===== src/rtl/mem_load_unit.sv =====
// MEM stage: ALU results pass through in one cycle; loads issue one word read on a req/gnt/rvalid bus and stall until data returns.
// Optional bus-timeout abort is enabled by defining MEM_TIMEOUT_EN.
module mem_load_unit #(
  parameter int unsigned XLEN    = 32,
  parameter int unsigned TIMEOUT = 255,
  parameter int unsigned CNT_W   = 8
) (
  input  logic            clk,
  input  logic            rst_n,
  input  logic [XLEN-1:0] result_i,
  input  logic [4:0]      rd_i,
  input  logic            wb_en_i,
  input  logic            read_en_i,
  output logic            stall_o,
  output logic            mem_req_o,
  output logic [XLEN-1:0] mem_addr_o,
  input  logic            mem_gnt_i,
  input  logic            mem_rvalid_i,
  input  logic [XLEN-1:0] mem_rdata_i,
  output logic            wb_en_o,
  output logic [4:0]      rd_o,
  output logic [XLEN-1:0] wb_data_o,
  output logic            err_o
);

  if ((64'd1 << CNT_W) <= 64'(TIMEOUT)) begin : g_cnt_w_check
    $error("CNT_W too narrow for TIMEOUT");
  end

  typedef enum logic [1:0] {IDLE, REQ, WAIT} state_t;

  state_t          state, state_nxt;
  logic [4:0]      ld_rd;
  logic            ld_wb_en;
  logic            done;
  logic            abort;
  logic            req_nxt;
  logic [XLEN-1:0] addr_nxt;
  logic            wb_en_nxt;
  logic [4:0]      rd_nxt;
  logic [XLEN-1:0] data_nxt;

  // A response counts in REQ only when it arrives together with the grant.
  assign done = mem_rvalid_i && ((state == WAIT) || ((state == REQ) && mem_gnt_i));

`ifdef MEM_TIMEOUT_EN
  logic [CNT_W-1:0] cnt;

  always_ff @(posedge clk) begin
    if (!rst_n || state == IDLE) cnt <= '0;
    else                         cnt <= cnt + 1'b1;
  end

  assign abort = (state != IDLE) && (cnt == CNT_W'(TIMEOUT)) && !done;

  always_ff @(posedge clk) begin
    if (!rst_n) err_o <= 1'b0;
    else        err_o <= abort;
  end
`else
  assign abort = 1'b0;
  assign err_o = 1'b0;
`endif

  always_ff @(posedge clk) begin
    if (!rst_n) state <= IDLE;
    else        state <= state_nxt;
  end

  always_comb begin
    state_nxt = state;
    unique case (state)
      IDLE:    if (read_en_i) state_nxt = REQ;
      REQ:     if (done || abort) state_nxt = IDLE;
               else if (mem_gnt_i) state_nxt = WAIT;
      WAIT:    if (done || abort) state_nxt = IDLE;
      default: state_nxt = IDLE;
    endcase
  end

  always_comb begin
    stall_o   = 1'b0;
    req_nxt   = mem_req_o;
    addr_nxt  = mem_addr_o;
    wb_en_nxt = 1'b0;
    rd_nxt    = rd_o;
    data_nxt  = wb_data_o;
    if (state == IDLE) begin
      if (read_en_i) begin
        stall_o  = 1'b1;
        req_nxt  = 1'b1;
        addr_nxt = {result_i[XLEN-1:2], 2'b00};
      end else begin
        data_nxt  = result_i;
        rd_nxt    = rd_i;
        wb_en_nxt = wb_en_i && (rd_i != 5'd0);
      end
    end else if (done) begin
      req_nxt   = 1'b0;
      data_nxt  = mem_rdata_i;
      rd_nxt    = ld_rd;
      wb_en_nxt = ld_wb_en && (ld_rd != 5'd0);
    end else if (abort) begin
      req_nxt = 1'b0;
    end else begin
      stall_o = 1'b1;
      if (state == REQ && mem_gnt_i) req_nxt = 1'b0;
    end
  end

  always_ff @(posedge clk) begin
    if (!rst_n) begin
      mem_req_o  <= 1'b0;
      mem_addr_o <= '0;
      wb_en_o    <= 1'b0;
      rd_o       <= '0;
      wb_data_o  <= '0;
      ld_rd      <= '0;
      ld_wb_en   <= 1'b0;
    end else begin
      mem_req_o  <= req_nxt;
      mem_addr_o <= addr_nxt;
      wb_en_o    <= wb_en_nxt;
      rd_o       <= rd_nxt;
      wb_data_o  <= data_nxt;
      if (state == IDLE && read_en_i) begin
        ld_rd    <= rd_i;
        ld_wb_en <= wb_en_i;
      end
    end
  end

endmodule


===== config.mk =====
export PLATFORM = asap7
export DESIGN_NAME = mem_load_unit
export DESIGN_NICKNAME = d
export VERILOG_FILES = /design/src/rtl/mem_load_unit.sv
export SDC_FILE = /design/constraint.sdc
export NUM_CORES = 1
export LEC_CHECK = 0
export BUFFER_PORTS_ARGS = -buffer_cell BUFx2_ASAP7_75t_R
export CAP_MARGIN = 0
export CELL_PAD_IN_SITES_DETAIL_PLACEMENT = 1
export CELL_PAD_IN_SITES_GLOBAL_PLACEMENT = 1
export CORE_MARGIN = 1
export CORE_UTILIZATION = 30
export CORNER = TC
export CTS_CLUSTER_SIZE = 40
export DETAILED_ROUTE_END_ITERATION = 6
export PLACE_DENSITY = 0.77
export SLEW_MARGIN = 5
export SYNTH_ARGS = -nofsm -noshare
export SYNTH_HDL_FRONTEND = slang
export SYNTH_SLANG_ARGS = --single-unit

===== constraint.sdc =====
# times in ps, capacitances in fF
create_clock -name clk -period 470 [get_ports clk]
set_input_delay 70.5 -clock clk [delete_from_list [all_inputs] [get_ports clk]]
set_output_delay 70.5 -clock clk [all_outputs]
set_load 10 [all_outputs]

---- After elaboration in Yosys (flattened, before gate mapping) ----
Index checks and enable logic that the tools add are counted.
W data, S select, Z words.
storage, ports and cells
  flip-flop bits (word level) ............. 77
  bits in latches ......................... 0
  RAM bits ................................ 0
  bits in read-only memories .............. 0
  input port bits ......................... 75
  output and inout port bits .............. 73
  word-level logic and storage cells ...... 50
  memories ................................ 0
operators by class
  add/sub/neg operators ................... 0
  $mul .................................... 0
  div/mod/pow operators ................... 0
  $lt $le $gt $ge ......................... 0
  equality and inequality tests ........... 6
  shift operators ......................... 0
  mux-type cells .......................... 21
  bitwise gates (word level) .............. 0
  reductions and logical operators ........ 15
operator list
  kind                  number
  $mux W32              3
  $mux W5               3
  $mux W1               10
  $reduce_bool A5 Y1    2
  $mux W2               4
  $ne A2 B2 Y1 const B  3
  $pmux W2 S3           1
  $reduce_and A2 Y1     3
  $logic_and A1 B1 Y1   5
  $ne A3 B3 Y1 const B  1
  $reduce_and A3 Y1     1
  $reduce_bool A3 Y1    1
  $eq A2 B1 Y1 const B  1
  $eq A2 B2 Y1 const B  1
  $logic_not A2 Y1      1
  $reduce_bool A2 Y1    1
  $logic_or A1 B1 Y1    1

---- Logic depth before layout (Yosys ltp) ----
Gate-level depths: netlist (run 1).
  depth in word-level cells ............... 6
  gate-level depth with buffers ........... 6
  gate-level depth less buffers ........... 5

---- Least setup slack after synthesis (run 1) ----
No wires, ideal clock.
  path type ............................... reg2out
  from .................................... register state[1]
  to ...................................... output port stall_o
  data arrival time ....................... 199.7 ps
  data required time ...................... 399.5 ps
  setup slack ............................. 199.8 ps
  cell stages (with the launch flop) ...... 6
  buffers on the path ..................... 1
  cell sequence ........................... DFFHQNx1 -> AND2x4 -> AND2x2 -> OR3x2 -> INVx4 -> BUFx12f
between the ends
  cells in the longest elaborated chain, start to end .. 6
  elaborated cells between the ends (all ways) .. 8
  classes of those cells .................. eq/ne: 2; mux: 2; reduce/logical: 4
RTL lines
  item                    RTL line  text
  start, declared         32        state_t state, state_nxt;
  start signal, assigned  67        else state <= state_nxt;
  $eq A2 B1 Y1            44        assign done = mem_rvalid_i && ((state == WAIT) || ((state == REQ) && mem_gnt_i));
  $logic_and A1 B1 Y1     44
  $logic_or A1 B1 Y1      44
  $logic_and A1 B1 Y1     44
  $mux W1                 98        end else if (done) begin
  $mux W1 *               88        if (state == IDLE) begin
  end, declared           14        output logic stall_o,
Every way passes the cells marked *; elsewhere a longest branch is shown, timed or not.

---- Final worst setup path (run 1) ----
  from .................................... register state[0]
  to ...................................... output port stall_o
The elaborated chain is that of the path after synthesis.

==> impl_metrics.csv, run 1 <==
group,metric,value,unit
logic_synthesis,synth_compound_area_share,27.6,%
place,numPortBuffers,144,
grt,grt_pass1_vias,4730,
logic_synthesis,synth_common_cells,"77 x DFFHQNx1, 75 x INVx1, 73 x OA211x2",
cts,cts_max_level,3,
cts,cts_tree,"built",
min_path,holdPathStages,2,
logic_synthesis,synth-seq-cells,77,
cts,clkTransAtPathRegs,25,ps
logic_synthesis,syn-cell-area,54.1,sq um
pwr,ir_worst_vdd,1650,uV
pwr,total_power,0.000567,W
timing,final_max_slew_viol_count,0,
logic_synthesis,synth_fa_ha_area_share,0,%
logic_synthesis,yosysTopAreaCell,"DFFHQNx1",
detailed_routing,vias,4638,
setup_path,crit_required,400,ps
place,dp.final_hpwl,1110,microns
logic_synthesis,yosysMostFrequentCell,"DFFHQNx1",
finish,diodes,0,
finish,fin_nets,639,
cts,postCtsSetupBuffers,0,
finish,fin_util,37.6,%
timing,setup_violations,0,
cts,clk_latency,63,ps
logic_synthesis,yosys-top-cells-area,"DFFHQNx1 42%, OA211x2 16%, AO21x1 11%",
place,globalplace.congestion,0.550,
detailed_routing,highest_layer,"M5",
floorplan,core_area,177,sq um
setup_path,end_kind,"primary output",
cts,cts_buffer_depth,2,
setup_path,path_class,"register to primary output",
detailed_routing,wl_m4,123,microns
finish,nFillCells,1132,
logic_synthesis,avgSynthCellArea,0.122,sq um
detailed_routing,dr_wl_m3,699,microns
finish,drive_gt1_share,44.3,%
detailed_routing,routed_wl,1530,microns
logic_synthesis,synth_simple_gate_area_share,17.5,%
cts,clock_sinks,77,
detailed_routing,drt-initial-drc-count,93,
floorplan,die_area,238,sq um
grt,grt_overflow,0,
timing,slew_headroom,23.5,%
logic_synthesis,synth_xor_area_share,0,%
setup_path,cp_max_fo,33,
finish,area_delta_synth_final,23.3,%
cts,cts_buffers,9,
setup_path,cp-start-kind,"register",
logic_synthesis,synthCells,444,
logic_synthesis,synthFlopType,"DFFHQNx1",
logic_synthesis,ys_types,25,
timing,period_share,90.0,%
detailed_routing,drc,0,
pwr,p_leak,56.1,nW
timing,clock_skew,3.49,ps
timing,fin_setup_tns,0,ps
timing,rsz0062_at_grt,"false",
grt,grt_pass1_wl,2370,microns
logic_synthesis,synth-warning-count,1,
timing,timing_worst_slew_pin_value,245,ps
setup_path,rr_worst_depth,6,
cts,cts_hold_buf,0,
logic_synthesis,synth_top_area_share,41.5,%
detailed_routing,drt-pass1-iter-count,4,
run_status,outcome,"finished, final reports clean",
floorplan,fp.dieW,15.4,microns
timing,hold_viol_final,0,
floorplan,die_h,15.4,microns
pwr,power.density,8500,nW/um^2
logic_synthesis,synth_comb_area_leader,"compound AO/OA/AOI/OAI gates",
detailed_routing,drtAntennaViolNets,0,
logic_synthesis,ys_seq_area_share,41.5,%
grt,grt_max_degree,83,
detailed_routing,drt-m2-wl,594,microns
floorplan,start_util,30.5,%
grt,grt.total_usage,7.81,%
setup_path,arrival,352,ps
flow_run,cap_viol_max_count,0,
detailed_routing,drt-vias-per-instance,6.95,
timing,finalCriticalPeriod,423,ps
floorplan,io_pins,148,
floorplan,row_count,49,
timing,fmax,2370,MHz
cts,cts_root_buf,"BUFx4",
detailed_routing,post_drt_wl_per_cell,2.29,microns
min_path,hold_path_class,"input port to register",
cts,cts_resized,0,
logic_synthesis,async_flop_share,0,%
## where the power goes
part	switching (W)	leakage, nW	internal [W]
sequential	0.00000634	17.4	0.000218
combinational	0.000122	36.0	0.0000725
clock	0.0000690	2.65	0.0000789
total	0.000198	56.1	0.000369
## placed cells by master (no fill, tap or decap)
cell,instances
BUFx24,1
OR3x1,2
AND3x2,1
BUFx10,1
AND3x1,34
BUFx4f,3
AOI211x1,1
OA21x2,1
INVx3,1
NAND2x1,14
BUFx3,7
OR3x2,1
AND5x1,6
BUFx4,9
AND4x1,1
AND4x2,1
AND2x4,1
DFFHQNx1,77
OR5x1,1
BUFx6f,2
AND2x2,4
INVx1,75
TIELOx1,3
BUFx2,145
OA211x2,73
AOI21x1,1
INVx4,1
OR4x1,33
AO21x1,69
## worst max-delay path: stages, from the launching register on
cell      delay (ps)
DFFHQNx1          63
BUFx3             39
INVx1             25
AND4x2            25
OR3x2             46
INVx4             35
BUFx2             49
## final timing paths
path,start,endpoint,slack [ps]
max,state[0],stall_o,47
min,result_i[17],mem_addr_o[17],37
max reg2reg,state[1],rd_o[0],163
min reg2reg,mem_req_o,mem_req_o,54
## cell type report
type                    count  area (sq um)  area share (%)
inverters                  76          3.37            5.05
repair buffers            153          11.4            17.1
multi-input cells         244          24.4            36.6
tie cells                   3         0.131           0.197
clock inverters             1        0.0729           0.109
flip-flops and latches     77          22.5            33.7
clock buffers              15          1.98            2.97
well taps                  98          2.86            4.29
## registers in the layout (all words and copies together) (netlist names)
signal / count
wb_data_o: 32
mem_addr_o: 30
ld_rd: 5
rd_o: 5
state: 2
ld_wb_en: 1
mem_req_o: 1
wb_en_o: 1
## per-stage QoR
step | hold slack, ps | instances | setup slack, ps | instance area, sq um
2_1_floorplan | 51.4 | 446 | 200 | 54.2
3_3_place_gp | 54.4 | 651 | 124 | 64.6
3_5_place_dp | 54.1 | 651 | 119 | 64.6
4_1_cts | 34.8 | 667 | 44.3 | 66.7
5_1_grt | 31.7 | 667 | 30.5 | 66.7
6_report | 37.4 | 667 | 47.2 | 66.7
## layer usage
| layer | vias to the layer above | GRT usage, % |
|---|---|---|
| M7 | - | 0 |
| M2 | 2455 | 16.7 |
| M5 | 0 | 4.15 |
| M1 | 1797 | - |
| M3 | 288 | 14.9 |
| M4 | 98 | 2.61 |
| M6 | 0 | 0 |
## kinds of logic (layout without fill, tap and decap cells)
group           Yosys count  in the layout
compound gates          145            145
buf+inv                 122            245
simple gates             99             99
flops                    77             77
other cells               1              3
Note: power is estimated with default switching activity, not from simulation.
==> inputs of run 2 (changes only) <==
--- a/config.mk
+++ b/config.mk
@@ -7,14 +7,14 @@
 export LEC_CHECK = 0
 export BUFFER_PORTS_ARGS = -buffer_cell BUFx2_ASAP7_75t_R
 export CAP_MARGIN = 0
-export CELL_PAD_IN_SITES_DETAIL_PLACEMENT = 1
-export CELL_PAD_IN_SITES_GLOBAL_PLACEMENT = 1
+export CELL_PAD_IN_SITES_DETAIL_PLACEMENT = 0
+export CELL_PAD_IN_SITES_GLOBAL_PLACEMENT = 2
 export CORE_MARGIN = 1
 export CORE_UTILIZATION = 30
 export CORNER = TC
 export CTS_CLUSTER_SIZE = 40
 export DETAILED_ROUTE_END_ITERATION = 6
-export PLACE_DENSITY = 0.77
+export PLACE_DENSITY = 0.9
 export SLEW_MARGIN = 5
 export SYNTH_ARGS = -nofsm -noshare
 export SYNTH_HDL_FRONTEND = slang
==> constraint.sdc (replaced) <==
# times in ps, capacitances in fF
create_clock -name clk -period 489 [get_ports clk]
set_input_delay 73.35 -clock clk [delete_from_list [all_inputs] [get_ports clk]]
set_output_delay 73.35 -clock clk [all_outputs]
set_load 2 [all_outputs]
==> run 2 against run 1 <==
Net effect: sequential share of layout area up 0.38 points; clock skew up 0.30 ps; sequential cell count unchanged; count of clock-buffer cells in the layout up 1; clock power down 21%; non-clock buffer count down 2; global-route usage down 0.56 points; cell area down 1.1%; routed wire length down 5.5%; largest cell class unchanged; largest power group unchanged.
==> impl_metrics.csv, run 2 (same netlist as run 1, synthesis figures left out) <==
group,metric,value,unit
floorplan,start_util,30.5,%
timing,setup_violations,0,
finish,drive_gt1_share,44.1,%
pwr,power.density,7040,nW/um^2
pwr,swShare,28.6,%
floorplan,row_count,49,
finish,final_cell_mix,"147 x BUFx2, 77 x DFFHQNx1, 75 x INVx1",
place,dp.final_hpwl,1010,microns
timing,slew_headroom,25.4,%
grt,grt_overflow,0,
detailed_routing,post_drt_wl_per_cell,2.17,microns
place,globalplace.congestion,0.549,
pwr,internal_power,0.000332,W
flow_run,cap_viol_max_count,0,
timing,whs,40.2,ps
finish,regMostFlops,"wb_data_o",
finish,diodes,0,
grt,grt_pass1_vias,4335,
finish,largest_reg_flops,32,
timing,fmax,2190,MHz
cts,cts_max_level,3,
min_path,holdPathStages,2,
floorplan,fp.dieW,15.4,microns
detailed_routing,routed_wl,1440,microns
cts,cts_resized,0,
timing,rsz0062_at_grt,"false",
place,placed_area,64.3,sq um
floorplan,core_area,177,sq um
cts,cts_buffer_depth,2,
setup_path,worst-path-buf-inv,2,
timing,finalCriticalPeriod,457,ps
run_status,outcome,"finished, final reports clean",
min_path,hold_path_class,"input port to register",
pwr,pwr-share-comb,28.5,%
cts,cts_buffers,9,
detailed_routing,drt-vias-per-instance,6.89,
setup_path,cp_max_fo,34,
grt,grt_pass1_wl,2200,microns
finish,top_regs,"wb_data_o: 32 flops, mem_addr_o: 30 flops",
setup_path,r2r-start,"state[1]",
min_path,min_to,"mem_addr_o[19]",
cts,cts_root_buf,"BUFx4",
setup_path,path_class,"register to primary output",
timing,period_share,93.5,%
pwr,switching_power,0.000133,W
timing,final_max_slew_viol_count,0,
finish,fin_nets,637,
finish,area_delta_synth_final,21.9,%
timing,hold_viol_final,0,
setup_path,crit_chain,"AND2x4, AND2x2, OR3x2, INVx4, BUFx2",
pwr,pwr-share-seq,46.3,%
timing,fin_setup_tns,0,ps
setup_path,crit_required,416,ps
setup_path,cp-start-kind,"register",
setup_path,reg2reg_setup_slack,149,ps
grt,grt.total_usage,7.25,%
setup_path,critical_path.max_stage_delay,72,ps
finish,final_area,65.9,sq um
cts,clock_sinks,77,
timing,clock_skew,3.79,ps
setup_path,rr_worst_depth,5,
place,numPortBuffers,144,
detailed_routing,drtAntennaViolNets,0,
grt,grt_max_degree,83,
finish,layout_commonest_cell,"BUFx2",
setup_path,arrival,384,ps
cts,postCtsSetupBuffers,0,
floorplan,die_area,238,sq um
pwr,pwr-share-clk,25.1,%
cts,cts_tree,"built",
detailed_routing,vias,4579,
setup_path,startpoint,"state[1]",
detailed_routing,drt-pass1-iter-count,3,
floorplan,die_h,15.4,microns
min_path,min_from,"result_i[19]",
setup_path,cp_slowest_cell,"AND2x2",
cts,clk_latency,64,ps
cts,clkTransAtPathRegs,24,ps
setup_path,crit_family,"simple AND/OR/NAND/NOR gates",
floorplan,io_pins,148,
pwr,p_leak,54.7,nW
detailed_routing,drt-initial-drc-count,144,
cts,cts_hold_buf,0,
detailed_routing,drc,0,
pwr,ir_worst_vdd,1380,uV
timing,timing_worst_slew_pin_value,239,ps
setup_path,end_kind,"primary output",
setup_path,rr_endpoint,"wb_data_o[15]",
==> run 2: cell type report <==
type	count	area (sq um)
clock buffers	16	1.60
multi-input cells	244	24.4
fillers	919	111
repair buffers	151	11.1
flip-flops and latches	77	22.5
inverters	76	3.37
tie cells	3	0.131
well taps	98	2.86
==> run 2: power groups by stage <==
stage	combinational, W	clock (W)	sequential, W
floorplan	0.0000993	0	0.000222
global placement	0.000132	0	0.000223
detailed placement	0.000133	0	0.000223
CTS	0.000134	0.000118	0.000215
global route	0.000139	0.000123	0.000216
finish	0.000132	0.000117	0.000215
==> run 2: how the worst max path moves through the flow <==
stage                         end  slack [ps]  depth (start not counted)
after floorplan           stall_o         219                          5
after global placement    stall_o         109                          5
after detailed placement  stall_o         105                          5
after CTS                 stall_o          30                          5
after global routing      stall_o          10                          5
final                     stall_o          32                          5
==> run 2: metal layers <==
metal / wire length [microns] / up-vias / share of wire, % / track usage [%]
M3: 662 / 283 / 46 / 13.9
M2: 569 / 2406 / 39 / 15.4
M5: 90 / 0 / 6.2 / 3.61
M1: - / 1793 / - / -
M4: 121 / 97 / 8.4 / 2.62
M6: 0 / 0 / 0 / 0
M7: 0 / - / 0 / 0
==> run 2: through the flow <==
stage	instances	setup slack, ps	total power [W]	util, %
floorplan	446	219	0.000322	-
global placement	649	109	0.000355	36.3
detailed placement	649	105	0.000356	36.3
CTS	665	29.6	0.000467	37.2
global route	665	10.1	0.000479	37.2
finish	665	32.0	0.000464	37.2
==> inputs of run 3 (changes only) <==
--- a/config.mk
+++ b/config.mk
@@ -5,7 +5,7 @@
 export SDC_FILE = /design/constraint.sdc
 export NUM_CORES = 1
 export LEC_CHECK = 0
-export BUFFER_PORTS_ARGS = -buffer_cell BUFx2_ASAP7_75t_R
+export BUFFER_PORTS_ARGS = -buffer_cell BUFx4_ASAP7_75t_R
 export CAP_MARGIN = 0
 export CELL_PAD_IN_SITES_DETAIL_PLACEMENT = 0
 export CELL_PAD_IN_SITES_GLOBAL_PLACEMENT = 2
@@ -14,6 +14,7 @@
 export CORNER = TC
 export CTS_CLUSTER_SIZE = 40
 export DETAILED_ROUTE_END_ITERATION = 6
+export GPL_TIMING_DRIVEN = 0
 export PLACE_DENSITY = 0.9
 export SLEW_MARGIN = 5
 export SYNTH_ARGS = -nofsm -noshare
==> run 3 against run 2 <==
Net effect: power grew 8.6%; setup slack improved by 71 ps; register-to-register slack better by 75 ps; final cell count rose by 5.7%; non-clock buffer count grew 38; via count increased by 5.8%; maximum frequency increased by 19%.
==> impl_metrics.csv, run 3 (same netlist as run 1, synthesis figures left out) <==
group,metric,value,unit
grt,grt_pass1_wl,2380,microns
cts,cts_tree,"built",
pwr,swShare,27.5,%
setup_path,r2r-start,"state[1]",
setup_path,arrival,312,ps
detailed_routing,drt-vias-per-instance,6.89,
floorplan,start_util,30.5,%
cts,clkTransAtPathRegs,25,ps
detailed_routing,drt-pass1-iter-count,2,
pwr,ir_worst_vdd,2240,uV
pwr,pwr-share-seq,42.7,%
setup_path,path_class,"register to primary output",
cts,cts_max_level,3,
grt,grt_overflow,0,
floorplan,die_area,238,sq um
setup_path,end_kind,"primary output",
finish,area_delta_synth_final,35.9,%
cts,cts_root_buf,"BUFx4",
flow_run,cap_viol_max_count,0,
setup_path,crit_required,416,ps
timing,slew_headroom,77.7,%
detailed_routing,post_drt_wl_per_cell,2.25,microns
min_path,hold_path_class,"input port to register",
timing,final_max_slew_viol_count,0,
cts,clock_sinks,77,
timing,finalCriticalPeriod,386,ps
finish,final_cell_mix,"152 x BUFx4, 77 x DFFHQNx1, 75 x INVx1",
finish,diodes,0,
finish,layout_commonest_cell,"BUFx4",
finish,top_regs,"wb_data_o: 32 flops, mem_addr_o: 30 flops",
timing,clock_skew,4.55,ps
timing,rsz0062_at_grt,"false",
floorplan,die_h,15.4,microns
pwr,switching_power,0.000139,W
grt,grt_max_degree,13,
finish,largest_reg_flops,32,
place,globalplace.congestion,0.547,
detailed_routing,routed_wl,1580,microns
timing,setup_violations,0,
setup_path,reg2reg_setup_slack,223,ps
place,numPortBuffers,143,
pwr,pwr-share-comb,31.0,%
detailed_routing,drc,0,
floorplan,core_area,177,sq um
grt,grt_pass1_vias,4608,
setup_path,rr_worst_depth,6,
pwr,p_leak,67.7,nW
pwr,internal_power,0.000365,W
setup_path,cp-start-kind,"register",
setup_path,cp_max_fo,10,
finish,fin_nets,675,
timing,period_share,78.8,%
cts,clk_latency,64,ps
timing,timing_worst_slew_pin_value,71.4,ps
finish,drive_gt1_share,47.6,%
timing,fin_setup_tns,0,ps
cts,cts_resized,0,
cts,cts_buffers,9,
cts,postCtsSetupBuffers,0,
finish,regMostFlops,"wb_data_o",
floorplan,fp.dieW,15.4,microns
detailed_routing,drtAntennaViolNets,0,
place,dp.final_hpwl,1230,microns
timing,hold_viol_final,0,
floorplan,row_count,49,
pwr,pwr-share-clk,26.3,%
pwr,power.density,6860,nW/um^2
setup_path,startpoint,"state[1]",
run_status,outcome,"finished, final reports clean",
detailed_routing,vias,4844,
cts,cts_buffer_depth,2,
setup_path,rr_endpoint,"wb_data_o[11]",
cts,cts_hold_buf,0,
detailed_routing,drt-initial-drc-count,105,
timing,fmax,2590,MHz
floorplan,io_pins,148,
setup_path,cp-endpoint,"stall_o",
grt,grt.total_usage,7.95,%
timing,whs,46.2,ps
[run 3: cell count changes in the layout (fill, tap and decap cells not counted)]
cell / delta
BUFx4f: -2
BUFx6f: +3
BUFx4: +143
BUFx2: -105
INVx3: +2
BUFx12f: +1
BUFx3: -5
BUFx24: +1
[run 3: per-stage QoR]
step / cells / util (%) / cell area, sq um / power, W / setup WS (ps)
after floorplan: 446 / - / 54.2 / 0.000322 / 219
after global placement: 687 / 40.4 / 71.6 / 0.000379 / 151
after detailed placement: 687 / 40.4 / 71.6 / 0.000380 / 151
after CTS: 703 / 41.5 / 73.5 / 0.000507 / 103
after global routing: 703 / 41.5 / 73.5 / 0.000519 / 91.5
final: 703 / 41.5 / 73.5 / 0.000504 / 103
[run 3: metal layers]
metal	global-route usage [%]	part of all wire (%)	wire, microns
M7	0	0	0
M6	0	0	0
M5	3.83	6.1	96
M4	2.71	8.7	137
M3	15.0	45	713
M2	17.4	40	633
[run 3: layout make-up]
class | count | area [sq um]
Clock inverter | 2 | 0.146
Clock buffer | 14 | 1.74
Sequential cell | 77 | 22.5
Tie cell | 3 | 0.131
Buffer | 46 | 3.79
Multi-Input combinational cell | 244 | 24.4
Timing Repair Buffer | 143 | 14.6
Inverter | 76 | 3.37
Tap cell | 98 | 2.86
Fill cell | 950 | 104
[run 3: worst min-delay path by stage]
stage / start / end / cells past startpoint
after global routing: wb_en_i / ld_wb_en / 2
after detailed placement: mem_req_o / mem_req_o / 1
after CTS: result_i[16] / mem_addr_o[16] / 2
final: result_i[10] / mem_addr_o[10] / 2
after floorplan: mem_req_o / mem_req_o / 1
after global placement: mem_req_o / mem_req_o / 1
[run 3: power by group through the flow]
| stage | Combinational [W] | Sequential [W] | Clock, W |
|---|---|---|---|
| floorplan | 0.0000993 | 0.000222 | 0 |
| global placement | 0.000156 | 0.000223 | 0 |
| detailed placement | 0.000157 | 0.000223 | 0 |
| CTS | 0.000158 | 0.000215 | 0.000134 |
| global route | 0.000164 | 0.000216 | 0.000139 |
| finish | 0.000156 | 0.000215 | 0.000133 |
[run 3: critical path, stage by stage, from the launching register on]
cell,delay [ps]
DFFHQNx1,66
AND2x4,33
AND2x2,31
OR3x2,49
INVx4,20
BUFx12f,22
BUFx4,25
